`src/rtl/i2c_eeprom_responder.sv`:
```
// I2C target emulating a 256 x 8 serial EEPROM: byte/sequential writes, current-address,
// random and sequential reads. SCL/SDA are oversampled on clk; SDA is driven open-drain.
`timescale 1ns/1ps
module i2c_eeprom_responder #(
  parameter logic [6:0] DEV_ADDR = 7'h50
) (
  input  logic       clk,
  input  logic       rst_n,
  input  logic       scl,
  input  logic       sda_in,
  output logic       sda_oe,
  output logic       busy,
  output logic       wr_valid,
  output logic [7:0] wr_addr,
  output logic [7:0] wr_data
);

  typedef enum logic [3:0] {
    StIdle, StDevAddr, StDevAck, StWordAddr, StWordAck,
    StWrData, StWrAck, StRdData, StRdAck, StIgnore
  } state_e;

  state_e      state_q, state_d;
  logic [1:0]  scl_sync_q, sda_sync_q;
  logic        scl_q, sda_q;
  logic        scl_s, sda_s;
  logic        scl_rise, scl_fall, start_det, stop_det;
  logic [3:0]  cnt_q, cnt_d;
  logic [7:0]  shift_q, shift_d, shift_in;
  logic [7:0]  ptr_q, ptr_d;
  logic        sda_oe_q, sda_oe_d;
  logic        busy_q, busy_d;
  logic        wr_valid_q, wr_valid_d;
  logic [7:0]  wr_addr_q, wr_addr_d, wr_data_q, wr_data_d;
  logic        mem_we;
  logic [7:0]  rd_byte;
  logic [7:0]  mem [256];

  // Synchronizers reset to the idle-bus level so reset release never looks like START.
  always_ff @(posedge clk or negedge rst_n) begin
    if (!rst_n) begin
      scl_sync_q <= 2'b11;
      sda_sync_q <= 2'b11;
      scl_q      <= 1'b1;
      sda_q      <= 1'b1;
    end else begin
      scl_sync_q <= {scl_sync_q[0], scl};
      sda_sync_q <= {sda_sync_q[0], sda_in};
      scl_q      <= scl_sync_q[1];
      sda_q      <= sda_sync_q[1];
    end
  end

  assign scl_s     = scl_sync_q[1];
  assign sda_s     = sda_sync_q[1];
  assign scl_rise  = scl_s & ~scl_q;
  assign scl_fall  = ~scl_s & scl_q;
  assign start_det = scl_s & scl_q & sda_q & ~sda_s;
  assign stop_det  = scl_s & scl_q & ~sda_q & sda_s;
  assign shift_in  = {shift_q[6:0], sda_s};
  assign rd_byte   = mem[ptr_q];

  always_comb begin
    state_d    = state_q;
    cnt_d      = cnt_q;
    shift_d    = shift_q;
    ptr_d      = ptr_q;
    sda_oe_d   = sda_oe_q;
    busy_d     = busy_q;
    wr_valid_d = 1'b0;
    wr_addr_d  = wr_addr_q;
    wr_data_d  = wr_data_q;
    mem_we     = 1'b0;

    if (start_det) begin
      state_d  = StDevAddr;
      cnt_d    = 4'd0;
      sda_oe_d = 1'b0;
    end else if (stop_det) begin
      state_d  = StIdle;
      sda_oe_d = 1'b0;
      busy_d   = 1'b0;
    end else begin
      case (state_q)
        StIdle, StIgnore: begin
          sda_oe_d = 1'b0;
          busy_d   = 1'b0;
        end
        StDevAddr, StWordAddr, StWrData: begin
          if (scl_rise) begin
            shift_d = shift_in;
            cnt_d   = cnt_q + 4'd1;
            if (cnt_q == 4'd7) begin
              cnt_d = 4'd0;
              if (state_q == StDevAddr) begin
                if (shift_in[7:1] == DEV_ADDR) begin
                  state_d = StDevAck;
                  busy_d  = 1'b1;
                end else begin
                  state_d = StIgnore;
                  busy_d  = 1'b0;
                end
              end else if (state_q == StWordAddr) begin
                ptr_d   = shift_in;
                state_d = StWordAck;
              end else begin
                state_d = StWrAck;
              end
            end
          end
        end
        // In ACK states sda_oe is low on entry, so it doubles as the first/second fall marker.
        StDevAck: begin
          if (scl_fall) begin
            if (!sda_oe_q) begin
              sda_oe_d = 1'b1;
            end else if (shift_q[0]) begin
              shift_d  = rd_byte;
              ptr_d    = ptr_q + 8'd1;
              sda_oe_d = ~rd_byte[7];
              cnt_d    = 4'd0;
              state_d  = StRdData;
            end else begin
              sda_oe_d = 1'b0;
              state_d  = StWordAddr;
            end
          end
        end
        StWordAck: begin
          if (scl_fall) begin
            sda_oe_d = ~sda_oe_q;
            if (sda_oe_q) state_d = StWrData;
          end
        end
        StWrAck: begin
          if (scl_fall) begin
            if (!sda_oe_q) begin
              sda_oe_d   = 1'b1;
              mem_we     = 1'b1;
              wr_valid_d = 1'b1;
              wr_addr_d  = ptr_q;
              wr_data_d  = shift_q;
              ptr_d      = ptr_q + 8'd1;
            end else begin
              sda_oe_d = 1'b0;
              state_d  = StWrData;
            end
          end
        end
        StRdData: begin
          if (scl_rise) begin
            shift_d = {shift_q[6:0], 1'b0};
            cnt_d   = cnt_q + 4'd1;
          end else if (scl_fall) begin
            if (cnt_q == 4'd8) begin
              sda_oe_d = 1'b0;
              cnt_d    = 4'd0;
              state_d  = StRdAck;
            end else begin
              sda_oe_d = ~shift_q[7];
            end
          end
        end
        StRdAck: begin
          sda_oe_d = 1'b0;
          if (scl_rise) begin
            if (!sda_s) begin
              shift_d = rd_byte;
              ptr_d   = ptr_q + 8'd1;
              cnt_d   = 4'd0;
              state_d = StRdData;
            end else begin
              state_d = StIgnore;
              busy_d  = 1'b0;
            end
          end
        end
        default: begin
          state_d  = StIdle;
          sda_oe_d = 1'b0;
          busy_d   = 1'b0;
        end
      endcase
    end
  end

  always_ff @(posedge clk or negedge rst_n) begin
    if (!rst_n) begin
      state_q    <= StIdle;
      cnt_q      <= 4'd0;
      shift_q    <= 8'h00;
      ptr_q      <= 8'h00;
      sda_oe_q   <= 1'b0;
      busy_q     <= 1'b0;
      wr_valid_q <= 1'b0;
      wr_addr_q  <= 8'h00;
      wr_data_q  <= 8'h00;
    end else begin
      state_q    <= state_d;
      cnt_q      <= cnt_d;
      shift_q    <= shift_d;
      ptr_q      <= ptr_d;
      sda_oe_q   <= sda_oe_d;
      busy_q     <= busy_d;
      wr_valid_q <= wr_valid_d;
      wr_addr_q  <= wr_addr_d;
      wr_data_q  <= wr_data_d;
    end
  end

  // Storage is deliberately not reset so contents survive rst_n.
  always_ff @(posedge clk) begin
    if (mem_we) mem[ptr_q] <= shift_q;
  end

  assign sda_oe   = sda_oe_q;
  assign busy     = busy_q;
  assign wr_valid = wr_valid_q;
  assign wr_addr  = wr_addr_q;
  assign wr_data  = wr_data_q;

endmodule

```
`config.mk`:
```
export PLATFORM = asap7
export DESIGN_NAME = i2c_eeprom_responder
export DESIGN_NICKNAME = d
export VERILOG_FILES = /design/src/rtl/i2c_eeprom_responder.sv
export SDC_FILE = /design/constraint.sdc
export NUM_CORES = 2
export LEC_CHECK = 0
export BUFFER_PORTS_ARGS = -buffer_cell BUFx2_ASAP7_75t_R
export CAP_MARGIN = 20
export CORE_ASPECT_RATIO = 1.4
export CORE_UTILIZATION = 45
export CORNER = BC
export DETAILED_ROUTE_END_ITERATION = 12
export GPL_ROUTABILITY_DRIVEN = 0
export MAX_ROUTING_LAYER = M5
export PLACE_DENSITY = 0.59
export SLEW_MARGIN = 20
export SYNTH_ARGS = -nofsm -noshare
export SYNTH_HDL_FRONTEND = slang
export SYNTH_SLANG_ARGS = --single-unit
```
`constraint.sdc`:
```
# times in ps, capacitances in fF
create_clock -name clk -period 720 [get_ports clk]
set_input_delay 36 -clock clk [delete_from_list [all_inputs] [get_ports clk]]
set_output_delay 36 -clock clk [all_outputs]
set_load 3 [all_outputs]
```
==> metrics.txt <==
run status finished, final reports clean; Worst EP required 803 ps; Syn-to-layout area delta 1.18%; n_diodes 0; quantity of gates resized following cts 0; global-route wire length before repair 56.0 mm; Syn Inst Count 11.5k; Leak Pwr 1050 nW; drt wl/cell 3.40 um; Post-Layout Cell Count 11.4k; placed cells 11.1k; Max Clock Freq 1870 MHz; IO Pins 23; Bufs on Longest Clock Path 3; Fin Setup TNS 0 ps; Peak supply drop 4.69 mV; post-route ant nets 0; # fillers 15.6k; clock tree from TritonCTS done; Clk pin slew, worst setup/hold paths 15 ps; mean post-synth cell area 0.129 um2; pwr dens 9460 mW/mm2; NumNets Final 10.7k; sequential area share after synthesis 41.8%; Top Metal Used M5; Synth cell types 41; Final Hold Vio Count 0; gr ovfl total 0; ys async rst share 2.34%; FP Rows 250; Clock Latency Late Sink 95 ps; vias in the first global route 88.5k; Global Route Usage Sum 16.5%; CP Launch Type flip-flop; Yosys Warn Count 1; post-synthesis cell area 0.00147 mm2; DR WL M3 20.9 mm; Die ar. 0.00351 mm2; Final Setup Violations 0; RSZ-0062 raised after global routing no; Num CTS Buffers 102; M2 WL 14.1 mm; worst clock skew 17.2 ps; multi-input logic area 721 um2; 1st-iter DRT viols 3,051; Core ar. 0.00326 mm2; routed wl M4 2.90 mm; CTS root buf BUFx16f; Die X-Extent 50.4 um; post-CTS setup buffer count 0; Most used DFF post-synth DFFHQNx1; Initial Utilization 45.2%; share of cells above drive strength 1 24.1%; largest net degree at the start of global routing 141; CTS Sinks 2,097; DIE HEIGHT 69.7 um; # DRC 0; fin crit share 74.3%; Worst Tran Pin Value 293 ps; hold slack 33.4 ps; Crit Path Category reg -> reg; wirelength, routed 38.6 mm; Synth Register Bits 2,097; maximum fanout along the worst path 82; slew margin rel. 8.29%; CP Capture Type flip-flop; DRT Pass-1 Iters 6; # Max-Cap Violations 0; Via Count 103k; FF/Latch Area 616 um2; Slew Limit Fails 0; Hold WC Path Type in -> reg; Data arrival, critical path 618 ps; Final HPWL DP 23.7 mm; PortBufs 22; minimum clock period 535 ps; CTS Hold Bufs 25; htree depth 3; via-per-instance ratio 9.04
state kept, by name, indices dropped and copies added, names as in the netlist:
signal	flops
busy	1
cnt_q	4
mem	2048
ptr_q	8
scl_q	1
scl_sync_q	2
sda_oe	1
sda_q	1
sda_sync_q	2
shift_q	8
state_q	4
wr_addr	8
wr_data	8
wr_valid	1
critical path: stages (launching register included):
cell and delay (ps):
DFFASRHQNx1 92, INVx3 56, BUFx6f 38, BUFx3 57
OA211x2 43, OA33x2 30, AO21x1 18, AND4x1 25
OA22x2 29, OA221x2 21, AO21x1 15
per-stage QoR:
stage                     util, %  cell area [um2]  total power (W)  worst slack, ps
after floorplan                 -             1480          0.00924              449
after global placement       43.6             1420           0.0100              216
after detailed placement     43.7             1420           0.0101              249
after CTS                    45.6             1490           0.0140              245
after global routing         45.7             1490           0.0144              207
final                        45.7             1490           0.0141              185
worst paths after layout:
check	start	depth (start not counted)	slack, ps	to
max in group asynchronous	rst_n	10	542	scl_sync_q[1]$_DFF_PN1_
hold reg to reg	mem[158][4]$_DFFE_PP_	1	36	mem[158][4]$_DFFE_PP_
setup reg to reg	ptr_q[0]$_DFFE_PN0P_	10	185	shift_q[6]$_DFFE_PN0P_
hold / removal	scl	9	33	scl_sync_q[0]$_DFF_PN1_
setup / recovery	ptr_q[0]$_DFFE_PN0P_	10	185	shift_q[6]$_DFFE_PN0P_
min in group asynchronous	rst_n	9	39	sda_sync_q[1]$_DFF_PN1_
synthesized netlist by cell type, types with 6 or more instances:
library cell | number | area share (%)
OA33x2 | 238 | 2.4
OR2x2 | 12 | 0.071
AO21x1 | 510 | 3.0
AO33x2 | 12 | 0.12
OAI22x1 | 7 | 0.069
AND2x2 | 40 | 0.24
DFFASRHQNx1 | 49 | 1.3
OA21x2 | 828 | 5.7
AO32x1 | 6 | 0.047
BUFx4f | 15 | 0.12
AND3x1 | 1301 | 7.7
AOI21x1 | 1255 | 9.9
NAND2x1 | 1773 | 11
OAI21x1 | 15 | 0.12
BUFx3 | 214 | 1.3
AND4x1 | 43 | 0.30
NOR2x1 | 9 | 0.053
OR3x1 | 38 | 0.23
BUFx6f | 13 | 0.13
DFFHQNx1 | 2048 | 40
OR4x1 | 15 | 0.10
INVx1 | 1045 | 3.1
OA211x2 | 1001 | 7.9
BUFx2 | 949 | 4.7
cell type report:
| cell class | instances | area share (%) |
|---|---|---|
| Sequential cell | 2097 | 41.3 |
| Timing Repair Buffer | 226 | 1.82 |
| Multi-Input combinational cell | 7132 | 48.4 |
| Tie cell | 49 | 0.144 |
| Inverter | 1046 | 3.08 |
| Tap cell | 626 | 1.22 |
| Clock buffer | 166 | 3.90 |
| Clock inverter | 25 | 0.211 |
report_power, final:
group,internal (W),total [W],switching (W)
registers,0.00439,0.00449,0.000102
clock network,0.00244,0.00406,0.00163
logic,0.00221,0.00556,0.00335
total,0.00903,0.0141,0.00508
cell usage in the layout (no fill, tap or decap), types with 6 or more instances in the layout:
cell	instances
BUFx3	94
BUFx24	112
AND2x2	37
DFFHQNx1	2048
BUFx8	7
AND3x2	16
AO21x1	510
OA21x2	828
OA33x2	238
BUFx12	23
BUFx6f	66
AOI21x1	1255
INVx1	1041
NAND2x1	1770
AO32x1	6
OAI21x1	15
INVx3	19
BUFx2	56
OR3x1	38
AO33x2	12
AND3x1	1281
OR4x1	15
BUFx4f	14
NOR2x1	9
OA211x2	1001
OR2x2	11
OAI22x1	7
DFFASRHQNx1	49
AND4x1	43
TIEHIx1	49
BUFx16f	18
logic make-up after synthesis:
group / synth area share [%]
buffers and inverters: 9.38
AND/OR/NAND/NOR: 19.3
AO/OA/AOI/OAI: 29.6
other: 0.00297
flip-flops: 41.8
layer usage:
metal,GRT usage [%],up-vias
M2,29.0,59100
M3,28.8,5603
M4,1.39,350
M5,1.73,0
M1,-,37700
M7,-,-
M6,-,0
(Power assumes the default switching activity.)
